This design was run with a modified .lib file in place of the original IHP SG13G2 PDK's. Gate delays, capacitances and power were changed (see the excerpt below), so these are not the results of the original IHP SG13G2. The PDK's .lef, .gds and wire RC files are unchanged.

<file path="config.mk">
export PLATFORM = ihp-sg13g2
export DESIGN_NAME = pixel_xor_engine_flat
export DESIGN_NICKNAME = d
export VERILOG_FILES = /design/src/rtl/pixel_xor_pkg.sv /design/src/rtl/pixel_xor_if.sv /design/src/rtl/pixel_xor_lane.sv /design/src/rtl/pixel_xor_engine.sv /design/src/flat_wrapper.sv
export SDC_FILE = /design/constraint.sdc
export NUM_CORES = 1
export LEC_CHECK = 0
export ABC_CLOCK_PERIOD_IN_PS = 7400
export BUFFER_PORTS_ARGS = -buffer_cell sg13g2_buf_4
export CORE_MARGIN = 25
export CORE_UTILIZATION = 59
export CTS_BUF_LIST = sg13g2_buf_4 sg13g2_buf_8
export DETAILED_ROUTE_END_ITERATION = 10
export LIB_FILES = /design/modified/sg13g2_stdcell_typ_1p20V_25C.lib
export PLACE_DENSITY_LB_ADDON = 0.3
export SKIP_LAST_GASP = 1
export SLEW_MARGIN = 30
export SYNTH_ARGS = -nofsm -noshare
export SYNTH_HDL_FRONTEND = slang
export SYNTH_SLANG_ARGS = --single-unit
</file>
<file path="constraint.sdc">
create_clock -name clk -period 7.4 [get_ports clk]
set_input_delay 0.37 -clock clk [delete_from_list [all_inputs] [get_ports clk]]
set_output_delay 0.37 -clock clk [all_outputs]
set_load 0.1 [all_outputs]
</file>
<file path="src/rtl/pixel_xor_pkg.sv">
// Shared FSM state type and default sizing for the pixel XOR engine.
package pixel_xor_pkg;

  localparam int DEF_NUM_CH = 3;
  localparam int DEF_DATA_W = 8;
  localparam int DEF_DEPTH  = 16384;

  typedef enum logic [1:0] {
    IDLE   = 2'd0,
    FETCH  = 2'd1,
    XFORM  = 2'd2,
    FINISH = 2'd3
  } state_t;

endpackage

</file>
<file path="src/rtl/pixel_xor_if.sv">
// Keystream handshake plus pixel-memory read/write bus of the pixel XOR engine.
interface pixel_xor_if #(
  parameter int NUM_CH = pixel_xor_pkg::DEF_NUM_CH,
  parameter int DATA_W = pixel_xor_pkg::DEF_DATA_W,
  parameter int ADDR_W = $clog2(pixel_xor_pkg::DEF_DEPTH)
);
  localparam int PIX_W = NUM_CH * DATA_W;

  logic              key_valid;
  logic [PIX_W-1:0]  key_data;
  logic              key_ready;

  logic              rd_en;
  logic [ADDR_W-1:0] rd_addr;
  logic [PIX_W-1:0]  rd_data;

  logic              wr_en;
  logic [ADDR_W-1:0] wr_addr;
  logic [PIX_W-1:0]  wr_data;

  modport master (
    input  key_valid, key_data, rd_data,
    output key_ready, rd_en, rd_addr, wr_en, wr_addr, wr_data
  );

  modport slave (
    output key_valid, key_data, rd_data,
    input  key_ready, rd_en, rd_addr, wr_en, wr_addr, wr_data
  );

endinterface

</file>
<file path="src/rtl/pixel_xor_lane.sv">
// One colour channel: XOR with keystream, plus a chain register when
// PIXEL_XOR_ENGINE_CHAIN_EN is defined.
module pixel_xor_lane #(
  parameter int DATA_W = 8
) (
`ifdef PIXEL_XOR_ENGINE_CHAIN_EN
  input  logic              clk,
  input  logic              rst,
  input  logic              clear,
  input  logic              en,
  input  logic              dir,
`endif
  input  logic [DATA_W-1:0] pix,
  input  logic [DATA_W-1:0] key,
  output logic [DATA_W-1:0] res
);

`ifdef PIXEL_XOR_ENGINE_CHAIN_EN
  logic [DATA_W-1:0] prev_reg;

  assign res = pix ^ key ^ prev_reg;

  // Encrypt chains on the ciphertext it produced, decrypt on the ciphertext it consumed.
  always_ff @(posedge clk) begin
    if (rst || clear) begin
      prev_reg <= '0;
    end else if (en) begin
      prev_reg <= dir ? pix : res;
    end
  end
`else
  assign res = pix ^ key;
`endif

endmodule

</file>
<file path="src/rtl/pixel_xor_engine.sv">
// Frame engine: fetch each pixel, XOR it with one keystream word, write it back.
// Optional chaining mode is enabled by defining PIXEL_XOR_ENGINE_CHAIN_EN.
module pixel_xor_engine
  import pixel_xor_pkg::*;
#(
  parameter  int NUM_CH = DEF_NUM_CH,
  parameter  int DATA_W = DEF_DATA_W,
  parameter  int DEPTH  = DEF_DEPTH,
  localparam int ADDR_W = $clog2(DEPTH),
  localparam int PIX_W  = NUM_CH * DATA_W
) (
  input  logic             clk,
  input  logic             rst,
  input  logic             start,
  input  logic             abort,
  input  logic [ADDR_W:0]  len,
  input  logic             dir,
  pixel_xor_if.master      bus,
  output logic             busy,
  output logic             done
);

  localparam logic [ADDR_W:0]   DEPTH_CNT = (ADDR_W + 1)'(DEPTH);
  localparam logic [ADDR_W:0]   CNT_ONE   = 1;
  localparam logic [ADDR_W-1:0] ADDR_ONE  = 1;

  state_t            state_reg, state_next;
  logic [ADDR_W-1:0] addr_reg, addr_next;
  logic [ADDR_W:0]   count_reg, count_next;
  logic [PIX_W-1:0]  pix_reg, pix_next;
  logic              first_reg, first_next;
  logic              done_reg, done_next;

  logic              rd_en, key_ready, wr_en, start_acc, halt;
  logic [ADDR_W:0]   len_clamped;
  logic [PIX_W-1:0]  pix_cur, lane_res;

  assign halt        = rst | abort;
  assign len_clamped = (len > DEPTH_CNT) ? DEPTH_CNT : len;
  // Read data lands on the first XFORM cycle; afterwards the held copy is used.
  assign pix_cur     = first_reg ? bus.rd_data : pix_reg;

  always_ff @(posedge clk) begin
    if (rst) begin
      state_reg <= IDLE;
      addr_reg  <= '0;
      count_reg <= '0;
      pix_reg   <= '0;
      first_reg <= 1'b0;
      done_reg  <= 1'b0;
    end else begin
      state_reg <= state_next;
      addr_reg  <= addr_next;
      count_reg <= count_next;
      pix_reg   <= pix_next;
      first_reg <= first_next;
      done_reg  <= done_next;
    end
  end

  always_comb begin
    state_next = state_reg;
    addr_next  = addr_reg;
    count_next = count_reg;
    pix_next   = pix_reg;
    first_next = 1'b0;
    done_next  = done_reg;
    rd_en      = 1'b0;
    key_ready  = 1'b0;
    wr_en      = 1'b0;
    start_acc  = 1'b0;

    if (halt) begin
      state_next = IDLE;
    end else begin
      case (state_reg)
        IDLE: begin
          if (start) begin
            start_acc  = 1'b1;
            count_next = len_clamped;
            addr_next  = '0;
            done_next  = 1'b0;
            state_next = (len_clamped == '0) ? FINISH : FETCH;
          end
        end
        FETCH: begin
          rd_en      = 1'b1;
          first_next = 1'b1;
          state_next = XFORM;
        end
        XFORM: begin
          key_ready = 1'b1;
          pix_next  = pix_cur;
          if (bus.key_valid) begin
            wr_en = 1'b1;
            if ({1'b0, addr_reg} == count_reg - CNT_ONE) begin
              state_next = FINISH;
            end else begin
              addr_next  = addr_reg + ADDR_ONE;
              state_next = FETCH;
            end
          end
        end
        FINISH: begin
          done_next  = 1'b1;
          state_next = IDLE;
        end
        default: state_next = IDLE;
      endcase
    end
  end

  genvar gi;
  generate
    for (gi = 0; gi < NUM_CH; gi++) begin : g_lane
      pixel_xor_lane #(
        .DATA_W (DATA_W)
      ) u_lane (
`ifdef PIXEL_XOR_ENGINE_CHAIN_EN
        .clk   (clk),
        .rst   (rst),
        .clear (start_acc),
        .en    (wr_en),
        .dir   (dir),
`endif
        .pix   (pix_cur[gi*DATA_W +: DATA_W]),
        .key   (bus.key_data[gi*DATA_W +: DATA_W]),
        .res   (lane_res[gi*DATA_W +: DATA_W])
      );
    end
  endgenerate

`ifndef PIXEL_XOR_ENGINE_CHAIN_EN
  // Direction and start strobe only matter to the chain registers.
  logic unused_cfg;
  assign unused_cfg = dir ^ start_acc;
`endif

  assign bus.key_ready = key_ready;
  assign bus.rd_en     = rd_en;
  assign bus.rd_addr   = addr_reg;
  assign bus.wr_en     = wr_en;
  assign bus.wr_addr   = addr_reg;
  assign bus.wr_data   = wr_en ? lane_res : '0;
  assign busy          = (state_reg != IDLE);
  assign done          = done_reg;

endmodule
</file>
<file path="src/flat_wrapper.sv">
// flat-port wrapper written by rule: the top's interface ports become plain ports
module pixel_xor_engine_flat import pixel_xor_pkg::*;
#(
  parameter  int NUM_CH = DEF_NUM_CH,
  parameter  int DATA_W = DEF_DATA_W,
  parameter  int DEPTH  = DEF_DEPTH,
  localparam int ADDR_W = $clog2(DEPTH),
  localparam int PIX_W  = NUM_CH * DATA_W
)
  (clk, rst, start, abort, len, dir, busy, done, bus_key_valid, bus_key_data, bus_rd_data, bus_key_ready, bus_rd_en, bus_rd_addr, bus_wr_en, bus_wr_addr, bus_wr_data);
  pixel_xor_if #(.NUM_CH(NUM_CH), .DATA_W(DATA_W)) bus_i ();
  input  logic clk;
  input  logic rst;
  input  logic start;
  input  logic abort;
  input  logic [ADDR_W:0] len;
  input  logic dir;
  output logic busy;
  output logic done;
  input wire logic [$bits(bus_i.key_valid)-1:0] bus_key_valid;
  input wire logic [$bits(bus_i.key_data)-1:0] bus_key_data;
  input wire logic [$bits(bus_i.rd_data)-1:0] bus_rd_data;
  output wire logic [$bits(bus_i.key_ready)-1:0] bus_key_ready;
  output wire logic [$bits(bus_i.rd_en)-1:0] bus_rd_en;
  output wire logic [$bits(bus_i.rd_addr)-1:0] bus_rd_addr;
  output wire logic [$bits(bus_i.wr_en)-1:0] bus_wr_en;
  output wire logic [$bits(bus_i.wr_addr)-1:0] bus_wr_addr;
  output wire logic [$bits(bus_i.wr_data)-1:0] bus_wr_data;
  assign bus_i.key_valid = bus_key_valid;
  assign bus_i.key_data = bus_key_data;
  assign bus_i.rd_data = bus_rd_data;
  assign bus_key_ready = bus_i.key_ready;
  assign bus_rd_en = bus_i.rd_en;
  assign bus_rd_addr = bus_i.rd_addr;
  assign bus_wr_en = bus_i.wr_en;
  assign bus_wr_addr = bus_i.wr_addr;
  assign bus_wr_data = bus_i.wr_data;
  pixel_xor_engine #(.NUM_CH(NUM_CH), .DATA_W(DATA_W), .DEPTH(DEPTH)) u_core (.clk(clk), .rst(rst), .start(start), .abort(abort), .len(len), .dir(dir), .bus(bus_i), .busy(busy), .done(done));
endmodule
</file>
<file path="ihp-sg13g2_excerpts/config.mk">
# Excerpt of ihp-sg13g2/config.mk
# The design's config.mk overrides what is set with ?=.
export DONT_USE_CELLS += \
sg13g2_lgcp_1 \
sg13g2_sighold \
sg13g2_slgcp_1 \
sg13g2_dfrbp_2
export IO_PLACER_V ?= Metal2
export IO_PLACER_H ?= Metal3
export MIN_ROUTING_LAYER    ?= Metal2
export MAX_ROUTING_LAYER    ?= Metal5
</file>
<file path="ihp-sg13g2_excerpts/tech.lef">
# Excerpt of ihp-sg13g2/lef/sg13g2_tech.lef
LAYER Metal1
  TYPE ROUTING ;
  DIRECTION HORIZONTAL ;
  PITCH 0.42 ;
  WIDTH 0.16 ;
END Metal1
LAYER Metal2
  TYPE ROUTING ;
  DIRECTION VERTICAL ;
  PITCH 0.48 ;
  WIDTH 0.20 ;
END Metal2
LAYER Metal3
  TYPE ROUTING ;
  DIRECTION HORIZONTAL ;
  PITCH 0.42 ;
  WIDTH 0.20 ;
END Metal3
LAYER Metal4
  TYPE ROUTING ;
  DIRECTION VERTICAL ;
  PITCH 0.48 ;
  WIDTH 0.20 ;
END Metal4
LAYER Metal5
  TYPE ROUTING ;
  DIRECTION HORIZONTAL ;
  PITCH 0.42 ;
  WIDTH 0.20 ;
END Metal5
# Excerpt of ihp-sg13g2/lef/sg13g2_stdcell.lef
SITE CoreSite
  CLASS CORE ;
  SIZE 0.48 BY 3.78 ;
END CoreSite
</file>
<file path="ihp-sg13g2_excerpts/setRC.tcl">
# Excerpt of ihp-sg13g2/setRC.tcl
# kohm/um and pF/um, for estimates until the routed wires are extracted.
set_layer_rc -layer Metal2 -resistance 2.53519E-03 -capacitance 1.69121E-04
set_layer_rc -layer Metal3 -resistance 1.54329E-03 -capacitance 1.82832E-04
set_layer_rc -layer Metal4 -resistance 6.31424E-04 -capacitance 1.66454E-04
set_layer_rc -layer Metal5 -resistance 6.84051E-04 -capacitance 8.57431E-05
set_wire_rc -signal -resistance 2.07259E-03 -capacitance 1.73072E-04
set_wire_rc -clock -resistance 2.48603E-03 -capacitance 1.44812E-04
</file>
<file path="ihp-sg13g2_excerpts/modified/cells.lib">
/* modified .lib: these are not the original PDK's values */
/* Excerpt of the modified library that the flow read. It holds, for a selection of cell families,
   the type with the most instances after synthesis of the first run. It also covers part of the
   worst setup path after layout of the first run. Delay tables are given for some arcs of that
   path, cut to the rows and columns near its slews and loads. The other tables are samples, cut to
   their first index points. Other cells, attributes and tables are omitted. */
/* /design/modified/sg13g2_stdcell_typ_1p20V_25C.lib (modified) */
library (sg13g2_stdcell_typ_1p20V_25C) {
  delay_model : table_lookup;
  capacitive_load_unit (1,pf);
  leakage_power_unit : "1pW";
  time_unit : "1ns";
  voltage_unit : "1V";
  input_threshold_pct_fall : 50;
  input_threshold_pct_rise : 50;
  nom_voltage : 1.2;
  output_threshold_pct_fall : 50;
  output_threshold_pct_rise : 50;
  slew_lower_threshold_pct_fall : 20;
  slew_lower_threshold_pct_rise : 20;
  slew_upper_threshold_pct_fall : 80;
  slew_upper_threshold_pct_rise : 80;
  power_lut_template (POWER_7x7ds1) {
    variable_1 : input_transition_time;
    variable_2 : total_output_net_capacitance;
  }
  lu_table_template (TIMING_DELAY_7x7ds1) {
    variable_1 : input_net_transition;
    variable_2 : total_output_net_capacitance;
  }
  power_lut_template (passive_POWER_7x1ds1) {
    variable_1 : input_transition_time;
  }
  cell (sg13g2_a21oi_1) {
    area : 9.072;
    cell_leakage_power : 129.359;
    pin (Y) {
      direction : "output";
      function : "!((A1*A2)+B1)";
      timing () {
        related_pin : "A2";
        timing_sense : negative_unate;
        timing_type : combinational;
        cell_fall (TIMING_DELAY_7x7ds1) {
          index_1 ("0.0186, 0.0966");
          index_2 ("0.001, 0.0234");
          values ( \
            "0.0467872, 0.14792", \
            "0.077602, 0.187874" \
          );
        }
      }
    }
    pin (A1) {
      direction : "input";
      capacitance : 0.00388796;
    }
    pin (A2) {
      direction : "input";
      capacitance : 0.00393384;
    }
    pin (B1) {
      direction : "input";
      capacitance : 0.00371299;
    }
  }
  cell (sg13g2_and2_1) {
    area : 9.072;
    cell_leakage_power : 202.287;
    pin (X) {
      direction : "output";
      function : "(A*B)";
      timing () {
        related_pin : "A";
        timing_sense : positive_unate;
        timing_type : combinational;
        cell_rise (TIMING_DELAY_7x7ds1) {
          index_1 ("0.0186, 0.0966");
          index_2 ("0.001, 0.0234, 0.039");
          values ( \
            "0.0841978, 0.171554, 0.227057", \
            "0.125079, 0.213671, 0.269077" \
          );
        }
      }
    }
    pin (A) {
      direction : "input";
      capacitance : 0.00261884;
    }
    pin (B) {
      direction : "input";
      capacitance : 0.0026122;
    }
  }
  cell (sg13g2_buf_1) {
    area : 7.2576;
    cell_leakage_power : 182.023;
    pin (X) {
      direction : "output";
      function : "A";
      timing () {
        related_pin : "A";
        timing_sense : positive_unate;
        timing_type : combinational;
        cell_rise (TIMING_DELAY_7x7ds1) {
          index_1 ("0.3294, 0.6408");
          index_2 ("0.0234, 0.039, 0.0648");
          values ( \
            "0.27365, 0.332351, 0.429026", \
            "0.336161, 0.394358, 0.49091" \
          );
        }
      }
    }
    pin (A) {
      direction : "input";
      capacitance : 0.00215022;
    }
  }
  cell (sg13g2_dfrbpq_1) {
    area : 48.9888;
    cell_leakage_power : 638.145;
    pin (Q) {
      direction : "output";
      function : "IQ";
      timing () {
        related_pin : "CLK";
        timing_sense : non_unate;
        timing_type : rising_edge;
        cell_fall (TIMING_DELAY_7x7ds1) {
          index_1 ("0.0186, 0.0966");
          index_2 ("0.0234, 0.039, 0.0648");
          values ( \
            "0.196571, 0.229107, 0.282807", \
            "0.232042, 0.264707, 0.318379" \
          );
        }
      }
    }
    pin (CLK) {
      direction : "input";
      capacitance : 0.00282507;
      internal_power () {
        rise_power (passive_POWER_7x1ds1) {
          index_1 ("0.0186, 0.0966");
          values ( \
            "0.0122619, 0.0118332" \
          );
        }
      }
    }
    pin (D) {
      direction : "input";
      capacitance : 0.00144801;
    }
    pin (RESET_B) {
      direction : "input";
      capacitance : 0.00518839;
    }
    ff (IQ,IQN) {
      clear : "RESET_B'";
      clocked_on : "CLK";
      next_state : "D";
    }
  }
  cell (sg13g2_inv_1) {
    area : 5.4432;
    cell_leakage_power : 60.4831;
    pin (Y) {
      direction : "output";
      function : "!(A)";
      timing () {
        related_pin : "A";
        timing_sense : negative_unate;
        timing_type : combinational;
        cell_rise (TIMING_DELAY_7x7ds1) {
          index_1 ("0.0186, 0.0966, 0.174");
          index_2 ("0.001, 0.0234");
          values ( \
            "0.031464, 0.129892", \
            "0.0609451, 0.19489", \
            "0.0756727, 0.246376" \
          );
        }
      }
    }
    pin (A) {
      direction : "input";
      capacitance : 0.00358431;
    }
  }
  cell (sg13g2_mux2_1) {
    area : 18.144;
    cell_leakage_power : 436.02;
    pin (X) {
      direction : "output";
      function : "(!S*A0)+(S*A1)";
      timing () {
        related_pin : "A0";
        timing_sense : positive_unate;
        timing_type : combinational;
        cell_rise (TIMING_DELAY_7x7ds1) {
          index_1 ("0.0186, 0.0966, 0.174");
          index_2 ("0.001, 0.0234");
          values ( \
            "0.107312, 0.203237", \
            "0.155551, 0.251927", \
            "0.188377, 0.285966" \
          );
        }
      }
    }
    pin (A0) {
      direction : "input";
      capacitance : 0.00316983;
    }
    pin (A1) {
      direction : "input";
      capacitance : 0.00328846;
    }
    pin (S) {
      direction : "input";
      capacitance : 0.00575735;
    }
  }
  cell (sg13g2_nand2_1) {
    area : 7.2576;
    cell_leakage_power : 100.745;
    pin (Y) {
      direction : "output";
      function : "!(A*B)";
      internal_power () {
        related_pin : "B";
        rise_power (POWER_7x7ds1) {
          index_1 ("0.0186, 0.0966, 0.174");
          index_2 ("0.001, 0.0234");
          values ( \
            "0.00197569, 0.00212513", \
            "0.00182118, 0.00198725", \
            "0.00193902, 0.00192479" \
          );
        }
      }
    }
    pin (A) {
      direction : "input";
      capacitance : 0.00274163;
    }
    pin (B) {
      direction : "input";
      capacitance : 0.00282921;
    }
  }
  cell (sg13g2_nand4_1) {
    area : 10.8864;
    pin (Y) {
      direction : "output";
      function : "!(A*B*C*D)";
      timing () {
        related_pin : "A";
        timing_sense : negative_unate;
        timing_type : combinational;
        cell_fall (TIMING_DELAY_7x7ds1) {
          index_1 ("0.3294, 0.6408, 1.263");
          index_2 ("0.001, 0.0234, 0.039");
          values ( \
            "0.189536, 0.53698, 0.729223", \
            "0.246698, 0.678382, 0.899492", \
            "0.329956, 0.88521, 1.15924" \
          );
        }
      }
    }
    pin (A) {
      direction : "input";
      capacitance : 0.00272748;
    }
    pin (B) {
      direction : "input";
      capacitance : 0.00285982;
    }
    pin (C) {
      direction : "input";
      capacitance : 0.00287762;
    }
    pin (D) {
      direction : "input";
      capacitance : 0.00284937;
    }
  }
  cell (sg13g2_nor2_1) {
    area : 7.2576;
    cell_leakage_power : 83.7527;
    pin (Y) {
      direction : "output";
      function : "!(A+B)";
    }
    pin (A) {
      direction : "input";
      capacitance : 0.00307109;
    }
    pin (B) {
      direction : "input";
      capacitance : 0.00294825;
    }
  }
  cell (sg13g2_nor4_2) {
    area : 21.7728;
    pin (Y) {
      direction : "output";
      function : "!(A+B+C+D)";
      timing () {
        related_pin : "A";
        timing_sense : negative_unate;
        timing_type : combinational;
        cell_rise (TIMING_DELAY_7x7ds1) {
          index_1 ("0.0186, 0.0966");
          index_2 ("0.001, 0.0468");
          values ( \
            "0.17459, 0.606199", \
            "0.214556, 0.647028" \
          );
        }
      }
    }
    pin (A) {
      direction : "input";
      capacitance : 0.00581647;
    }
    pin (B) {
      direction : "input";
      capacitance : 0.00577433;
    }
    pin (C) {
      direction : "input";
      capacitance : 0.00572878;
    }
    pin (D) {
      direction : "input";
      capacitance : 0.00558931;
    }
  }
  cell (sg13g2_o21ai_1) {
    area : 9.072;
    cell_leakage_power : 151.968;
    pin (Y) {
      direction : "output";
      function : "!((A1+A2)*B1)";
      timing () {
        related_pin : "A2";
        timing_sense : negative_unate;
        timing_type : combinational;
        cell_rise (TIMING_DELAY_7x7ds1) {
          index_1 ("0.0186, 0.0966, 0.174");
          index_2 ("0.0234, 0.039, 0.0648");
          values ( \
            "0.274782, 0.411145, 0.636407", \
            "0.32003, 0.456839, 0.682252", \
            "0.36423, 0.501595, 0.727057" \
          );
        }
      }
      internal_power () {
        related_pin : "B1";
        rise_power (POWER_7x7ds1) {
          index_1 ("0.0186, 0.0966, 0.174");
          index_2 ("0.001, 0.0234");
          values ( \
            "0.00245112, 0.00319442", \
            "0.00222914, 0.00285281", \
            "0.00244375, 0.00264344" \
          );
        }
      }
    }
    pin (A1) {
      direction : "input";
      capacitance : 0.00367499;
    }
    pin (A2) {
      direction : "input";
      capacitance : 0.00364125;
    }
    pin (B1) {
      direction : "input";
      capacitance : 0.0034985;
    }
  }
  cell (sg13g2_or3_2) {
    area : 14.5152;
    pin (X) {
      direction : "output";
      function : "(A+B+C)";
      timing () {
        related_pin : "B";
        timing_sense : positive_unate;
        timing_type : combinational;
        cell_rise (TIMING_DELAY_7x7ds1) {
          index_1 ("0.174, 0.3294, 0.6408");
          index_2 ("0.001, 0.0468, 0.078");
          values ( \
            "0.217043, 0.331501, 0.397394", \
            "0.282569, 0.404103, 0.469769", \
            "0.376651, 0.511497, 0.576891" \
          );
        }
      }
    }
    pin (A) {
      direction : "input";
      capacitance : 0.00343897;
    }
    pin (B) {
      direction : "input";
      capacitance : 0.00335365;
    }
    pin (C) {
      direction : "input";
      capacitance : 0.00318762;
    }
  }
  cell (sg13g2_or4_1) {
    area : 14.5152;
    cell_leakage_power : 192.369;
    pin (X) {
      direction : "output";
      function : "(A+B+C+D)";
    }
    pin (A) {
      direction : "input";
      capacitance : 0.00344184;
    }
    pin (B) {
      direction : "input";
      capacitance : 0.00332121;
    }
    pin (C) {
      direction : "input";
      capacitance : 0.00327764;
    }
    pin (D) {
      direction : "input";
      capacitance : 0.00316845;
    }
  }
  cell (sg13g2_tiehi) {
    area : 7.2576;
    cell_leakage_power : 82.4539;
    pin (L_HI) {
      direction : "output";
      function : "1";
    }
  }
  cell (sg13g2_xnor2_1) {
    area : 14.5152;
    cell_leakage_power : 270.726;
    pin (Y) {
      direction : "output";
      function : "!(A^B)";
      timing () {
        related_pin : "A";
        timing_sense : non_unate;
        timing_type : combinational;
        cell_rise (TIMING_DELAY_7x7ds1) {
          index_1 ("0.0186, 0.0966");
          index_2 ("0.001, 0.0234, 0.039");
          values ( \
            "0.0592917, 0.203192, 0.301218", \
            "0.0893122, 0.238255, 0.336678" \
          );
        }
      }
    }
    pin (A) {
      direction : "input";
      capacitance : 0.00556557;
    }
    pin (B) {
      direction : "input";
      capacitance : 0.00503743;
    }
  }
}
</file>
The following results are with the modified .lib, not the original.
======== Use of the excerpt's cells after synthesis of the first run ========
cells by type
  cell                           number  area of all instances (um^2)
  nand2_1                        65      471.7
  dfrbpq_1                       57      2792.4
  o21ai_1                        50      453.6
  nor2_1                         43      312.1
  a21oi_1                        39      353.8
  buf_1                          39      283.0
  xnor2_1                        28      406.4
  mux2_1                         25      453.6
  inv_1                          17      92.5
  nand4_1                        14      152.4
  and2_1                         10      90.7
  nor4_2                         3       65.3
  or4_1                          3       43.5
  or3_2                          2       29.0
  tiehi                          1       7.3
  types not in the excerpt (23)  91      1097.5
  all cells                      487     7105.0

======== Cell delays on the worst setup path of the routed design of the first run ========
Extracted parasitics: loads include the wires, and delays are computed at the effective capacitance, not at the whole load.
start of the path
  kind .................................... register to register
  clock arrival at the launching flip-flop .. 0.4472 ns
arcs
  cell      timing arc  edge in and out  wire delay to the input (ns)  slew at the input (ns)  fanout  load capacitance (pF)  cell delay (ns)
  dfrbpq_1  CLK->Q      rise->fall       0.0000                        0.0449                  5       0.0272                 0.2164
  nor4_2    A->Y        fall->rise       0.0002                        0.0838                  8       0.0337                 0.5160
  nand4_1   A->Y        rise->fall       0.0006                        0.5169                  4       0.0228                 0.6104
  nor4_2    C->Y        fall->rise       0.0003                        0.5209                  1       0.0065                 0.3364
  nor4_2    D->Y        rise->fall       0.0000                        0.2766                  2       0.0098                 0.1460
  or4_1     B->X        fall->fall       0.0001                        0.1176                  2       0.0101                 0.3757
  o21ai_1   A2->Y       fall->rise       0.0000                        0.0957                  7       0.0321                 0.3959
  buf_1     A->X        rise->rise       0.0002                        0.4326                  8       0.0369                 0.3449
  or3_2     B->X        rise->rise       0.0002                        0.2125                  1       0.0051                 0.2436
  a21oi_1   A2->Y       rise->fall       0.0000                        0.0497                  1       0.0040                 0.0730
end of the path
  arrival time ............................ 3.7072 ns
  data required time ...................... 7.7286 ns
  setup slack ............................. 4.0214 ns

The following results are with the modified .lib, not the original.
==> results.md, run 1 <==
* Status: finished, violations left
* Failing checks: fanout limit
* Cells after synthesis at 487
* Largest stage delay on the critical path at 0.61 ns
* Leakage power at 0.2892 µW
* Final min period at 3.379 ns
* Initial Util at 0.6161
* Cts repair resizes at 0
* H-tree Lvls at 4
* Startpoint type of the worst setup path: flop
* Critical path peak fanout at 8
* Number of flip-flops in the largest register at 24
* DRT antenna net count at 0
* Crit-path slowest cell: nand4_1
* Setup_tns at 0 ns
* Die area at 25520 µm²
* Slew HR at 0.5586
* Hold Path Depth at 2
* Area share of the largest cell type after synthesis at 0.3930
* Max-cap violations at 0
* Routed wire per std cell at 25.49 µm
* # clock sinks at 57
* Via density at 5.846
* Avg Cell Area, Syn at 14.59 µm²
* CP most frequent cell: nor4_2
* Metal4 WL at 742 µm
* Area grow syn2layout at 33.94%
* Site Rows at 28
* CP Cell Sequence: nor4_2 -> nand4_1 -> nor4_2 -> nor4_2 -> or4_1 -> o21ai_1 -> buf_1 -> or3_2 -> a21oi_1
* I/O pin count at 126
* Later-pin clock latency in the skew report at 0.45 ns
* Gr ovfl total at 0
* Detailed Route Iter0 Violations at 296
* Worst-case reg-to-reg path depth at 9
* Buffers on Ports at 124
* Metal2 WL at 9.608 mm
* Tapcells at 0
* Cell count along the critical path at 9
* Final Skew at 0.004847 ns
* Ys flop type: dfrbpq_1
* CP bufs+invs at 1
* Core Region at 11530 µm²
* Register area share after synthesis at 0.3930
* Fin. Hold Viols at 0
* Worst setup EP type: flop
* Post-Syn Area at 7105 µm²
* Dpl cell area at 9087 µm²
* Metal3 routed WL at 6.815 mm
* Max IR drop VDD at 1.593 mV
* Max-fanout violation count at 1
* FMAX at 296.0 MHz
* RSZ-0062 raised after global routing: false
* Yosys reg bits at 57
* # diodes at 0
* Final setup fails at 0
* Postcts setup bufs at 0
* CTS Root Cell: buf_4
* Residual DRC count at 0
* First-pass GRT wire length at 26.92 mm
* Worst-path clk slew at 0.05 ns
* Critical path start-end classification: reg -> reg
* Dpl hpwl at 14.00 mm
* GP Congestion at 0.5546
* Initial antenna violation count at 0
* Yosys cell types at 38
* GRT Overall Usage at 0.09246
* Fill count at 448
* Fin crit share at 0.4566
* Max Slew Vio Count at 0
* DR pass1 iterations at 5
* Vias in the first global route at 3859
* Critical Path RT at 7.73 ns
* Fin area at 9517 µm²
* Crit path DAT at 3.71 ns
* Slew at the pin closest to its max-slew limit at 1.107 ns
* PwrDens at 83.94 nW/µm²
* Die X-Extent at 159.7 µm
* Clock buffer depth at 2
* Top cells by area, synth: dfrbpq_1, nand2_1, mux2_1
* Hold_buf cts at 0
* Largest net degree at the start of global routing at 17
* Synth area leader: dfrbpq_1
* Routed via count at 3940
* Ys Warns at 1
* CTS tree: done
* Share of layout cells above drive strength 1 at 0.2315
* Routed WL at 17.18 mm
* Clock buffer count from CTS at 17
* Net count, final at 738
* Top Metal Used: Metal5
* Reg2reg setup slack at 4.02 ns
* Crit path max-delay family: simple AND/OR/NAND/NOR gates
* Die Y at 159.7 µm
* Worst hold path class: in -> reg
synthesized netlist by cell type, drive strengths merged, types with 2 or more instances:
master  number
a21o         2
a21oi       39
a22oi        5
and2        10
and3         2
and4         4
buf         48
dfrbpq      57
inv         17
mux2        26
nand2       67
nand2b       9
nand3        4
nand3b      20
nand4       14
nor2        44
nor2b        8
nor3         6
nor4        12
o21ai       50
or2          5
or3          3
or4          3
xnor2       28
xor2         3
logic make-up (layout without fill, tap and decap cells):
logic type	after synthesis	in the layout	synth area share
simple gates	211	211	0.2748
mux	26	26	0.06665
xor+xnor	31	31	0.06333
flops	57	57	0.3930
buf+inv	65	196	0.07636
other cells	1	57	0.001021
compound gates	96	96	0.1248
placed cells by master, fill, tap and decap left out, types with 8 or more instances in the layout:
cell      netlist  layout
a21oi_1        39      39
and2_1         10      10
buf_1          39      31
buf_4           1     125
buf_8           3      16
dfrbpq_1       57      57
inv_1          17      24
mux2_1         25      25
nand2_1        65      65
nand2b_1        9       9
nand3b_1       20      20
nand4_1        14      14
nor2_1         43      43
nor2b_1         8       8
nor4_1          9       9
o21ai_1        50      50
tiehi           1      57
xnor2_1        28      28
cell type report:
cell class,instances,area [µm²],area share
multi-input cells,364,3763,0.3954
flip-flops and latches,57,2792,0.2934
repair buffers,155,2025,0.2128
tie cells,57,413.7,0.04347
clock buffers,17,391.9,0.04118
inverters,17,92.53,0.009724
clock inverters,7,38.10,0.004004
routing by layer:
| metal | track usage | vias up |
|---|---|---|
| Metal1 | - | 2006 |
| Metal2 | 0.2549 | 1785 |
| Metal3 | 0.1287 | 147 |
| Metal4 | 0.0006970 | 2 |
| Metal5 | 0 | - |
metrics by stage:
| step | hold WS, ns | util | setup slack (ns) | std cells | power, µW |
|---|---|---|---|---|---|
| detailed placement | 0.3108 | 0.7879 | 4.069 | 650 | 534.4 |
| finish | 0.1266 | 0.8252 | 4.021 | 674 | 798.8 |
| global route | 0.09381 | 0.8252 | 3.648 | 674 | 821.6 |
| CTS | 0.1073 | 0.8252 | 4.064 | 674 | 800.0 |
| floorplan | 0.2961 | - | 3.392 | 543 | 505.5 |
| global placement | 0.3056 | 0.7879 | 4.209 | 650 | 531.8 |
power breakdown:
group / switching [µW] / internal (µW)
Clock: 93.6 / 176
Combinational: 29.0 / 35.2
Sequential: 1.59 / 463
Total: 124 / 674
final timing paths:
| path | from | end |
|---|---|---|
| setup / recovery | u_core.count_reg[0] | u_core.bus.rd_addr[13] |
| hold / removal | abort | u_core.first_reg |
| setup reg to reg | u_core.count_reg[0] | u_core.bus.rd_addr[13] |
| hold reg to reg | u_core.pix_reg[18] | u_core.pix_reg[18] |
Note: power is estimated with default switching activity, not from simulation.
==> inputs of run 2 (changes only) <==
Settings changed: ABC_CLOCK_PERIOD_IN_PS 7400 to 3500, CORE_UTILIZATION 59 to 55.
Clock period 7.4 ns to 3.5 ns, I/O delays scaled along.
The following results are with the modified .lib, not the original.
==> run 2 against run 1 <==
Compared with the run above:
- highest routed layer is now Metal4
- sequential power grew 110%
- critical path depth is the same
- die area grew 5.0%
- the run still ends with fanout limit unresolved
- largest power group unchanged
- via count grew 4.3%
- clock power grew 110%
- first-iteration DRC count rose by 27%
- sequential share of layout area is 1.9 points lower
- final area up 7.0%
- cell count is 6.1% higher
- register-to-register slack lost 3.4 ns
- non-clock buffer count is 41 higher
- wire length up 7.7%
==> results.md, run 2 (synthesis gave the netlist of run 1 again) <==
* Routed wire per std cell at 25.88 µm (was 25.49 µm)
* Fill count at 461 (was 448)
* Fin crit share at 0.8351 (was 0.4566)
* Clock buffer count from CTS at 17 (unchanged)
* PwrDens at 168.9 nW/µm² (was 83.94 nW/µm²)
* Net count, final at 779 (was 738)
* Postcts setup bufs at 0 (unchanged)
* Critical Path RT at 3.83 ns (was 7.73 ns)
* Worst hold path class: in -> reg (unchanged)
* Clock buffer depth at 2 (unchanged)
* Post-route core utilization at 0.8235 (was 0.8252)
* Worst setup EP type: flop (unchanged)
* Slew at the pin closest to its max-slew limit at 1.149 ns (was 1.107 ns)
* Slew HR at 0.5417 (was 0.5586)
* Max IR drop VDD at 2.400 mV (was 1.593 mV)
* RSZ-0062 raised after global routing: false (unchanged)
* First-pass GRT wire length at 28.38 mm (was 26.92 mm)
* Area of the multi-input gates at 3767 µm² (was 3763 µm²)
* Dpl hpwl at 13.51 mm (was 14.00 mm)
* Via density at 5.750 (was 5.846)
* Final Skew at 0.007042 ns (was 0.004847 ns)
* Gr ovfl total at 0 (unchanged)
* I/O pin count at 126 (unchanged)
* Failing checks: fanout limit (unchanged)
* Max-fanout violation count at 1 (unchanged)
* Buffers on Ports at 124 (unchanged)
* # clock sinks at 57 (unchanged)
* Leakage power at 0.3334 µW (was 0.2892 µW)
* Startpoint type of the worst setup path: flop (unchanged)
* Routed via count at 4111 (was 3940)
* Area grow syn2layout at 43.31% (was 33.94%)
* GP Congestion at 0.5606 (was 0.5546)
* Initial Util at 0.5746 (was 0.6161)
* Share of layout cells above drive strength 1 at 0.2210 (was 0.2315)
* DRT antenna net count at 0 (unchanged)
* Max-cap violations at 0 (unchanged)
* Initial antenna violation count at 0 (unchanged)
* H-tree Lvls at 4 (unchanged)
* Final setup fails at 0 (unchanged)
* Die X-Extent at 163.7 µm (was 159.7 µm)
* Most frequent cells in the layout: buf_4, nand2_1, dfrbpq_1, tiehi, o21ai_1 (unchanged)
* Hold_buf cts at 40 (was 0)
* CTS Root Cell: buf_4 (unchanged)
* Site Rows at 29 (was 28)
* Vias in the first global route at 4051 (was 3859)
* Tapcells at 0 (unchanged)
* Max Slew Vio Count at 0 (unchanged)
* Routed WL at 18.50 mm (was 17.18 mm)
* Number of flip-flops in the largest register at 24 (unchanged)
* Dpl cell area at 9099 µm² (was 9087 µm²)
* DR pass1 iterations at 5 (unchanged)
* Setup_tns at 0 ns (unchanged)
* Later-pin clock latency in the skew report at 0.46 ns (was 0.45 ns)
* GRT Overall Usage at 0.09564 (was 0.09246)
* # diodes at 0 (unchanged)
* Worst-path clk slew at 0.05 ns (about the same)
* Critical path start-end classification: reg -> reg (unchanged)
* Largest net degree at the start of global routing at 17 (unchanged)
* Die Y at 163.7 µm (was 159.7 µm)
* Most common cell after layout, fill and taps aside: buf_4 (unchanged)
* Register area at 2792 µm² (unchanged)
* Detailed Route Iter0 Violations at 377 (was 296)
* CTS tree: done (unchanged)
* Final min period at 2.923 ns (was 3.379 ns)
* Core Region at 12370 µm² (was 11530 µm²)
* Crit path DAT at 3.25 ns (was 3.71 ns)
* Fin area at 10180 µm² (was 9517 µm²)
* Die area at 26780 µm² (was 25520 µm²)
* Status: finished, violations left (unchanged)
* Fin. Hold Viols at 0 (unchanged)
* Critical path peak fanout at 8 (unchanged)
* Cts repair resizes at 0 (unchanged)
* Residual DRC count at 0 (unchanged)
* FMAX at 342.1 MHz (was 296.0 MHz)
## run 2: where the power goes
group / internal [µW] / switching, µW
Combinational: 99.1 / 66.6
Clock: 372 / 199
Sequential: 980 / 3.19
## run 2: layout make-up
cell class / instances / area share
Clock buffer: 17 / 0.03849
Clock inverter: 7 / 0.003742
Inverter: 17 / 0.009088
Multi-Input combinational cell: 364 / 0.3699
Sequential cell: 57 / 0.2742
Tie cell: 57 / 0.04063
Timing Repair Buffer: 196 / 0.2639
## run 2: path summary, 6_finish.rpt
kind | startpoint | endpoint | slack (ns) | cells after the start
max | u_core.count_reg[6] | u_core.bus.rd_addr[6] | 0.58 | 9
max reg2reg | u_core.count_reg[6] | u_core.bus.rd_addr[6] | 0.58 | 9
min reg2reg | u_core.pix_reg[6] | u_core.pix_reg[6] | 0.32 | 2
min | start | u_core.state_reg[1] | 0.03 | 3
## run 2: metal layers
metal | wire length [µm] | global-route usage | share of wire
Metal3 | 7478 | 0.1330 | 0.40
Metal5 | 0 | 0 | 0
Metal2 | 10030 | 0.2598 | 0.54
Metal4 | 993 | 0.005302 | 0.054
## run 2: critical path: stages (launching register included)
cell,delay [ns]
dfrbpq_1,0.23
nor3_1,0.34
nand4_1,0.52
nor4_2,0.33
nor4_2,0.14
or4_1,0.38
nor2_2,0.27
buf_1,0.33
o21ai_1,0.16
a21oi_1,0.10
## run 2: metrics by stage
step	power, µW	setup slack [ns]	hold slack [ns]	cells
3_3_place_gp	1125	0.7659	0.3077	651
6_report	1720	0.5771	0.03270	715
2_1_floorplan	1069	0.4616	0.2960	543
4_1_cts	1718	0.5961	0.001980	715
3_5_place_dp	1129	0.6271	0.3131	651
5_1_grt	1773	0.3088	0.02040	715
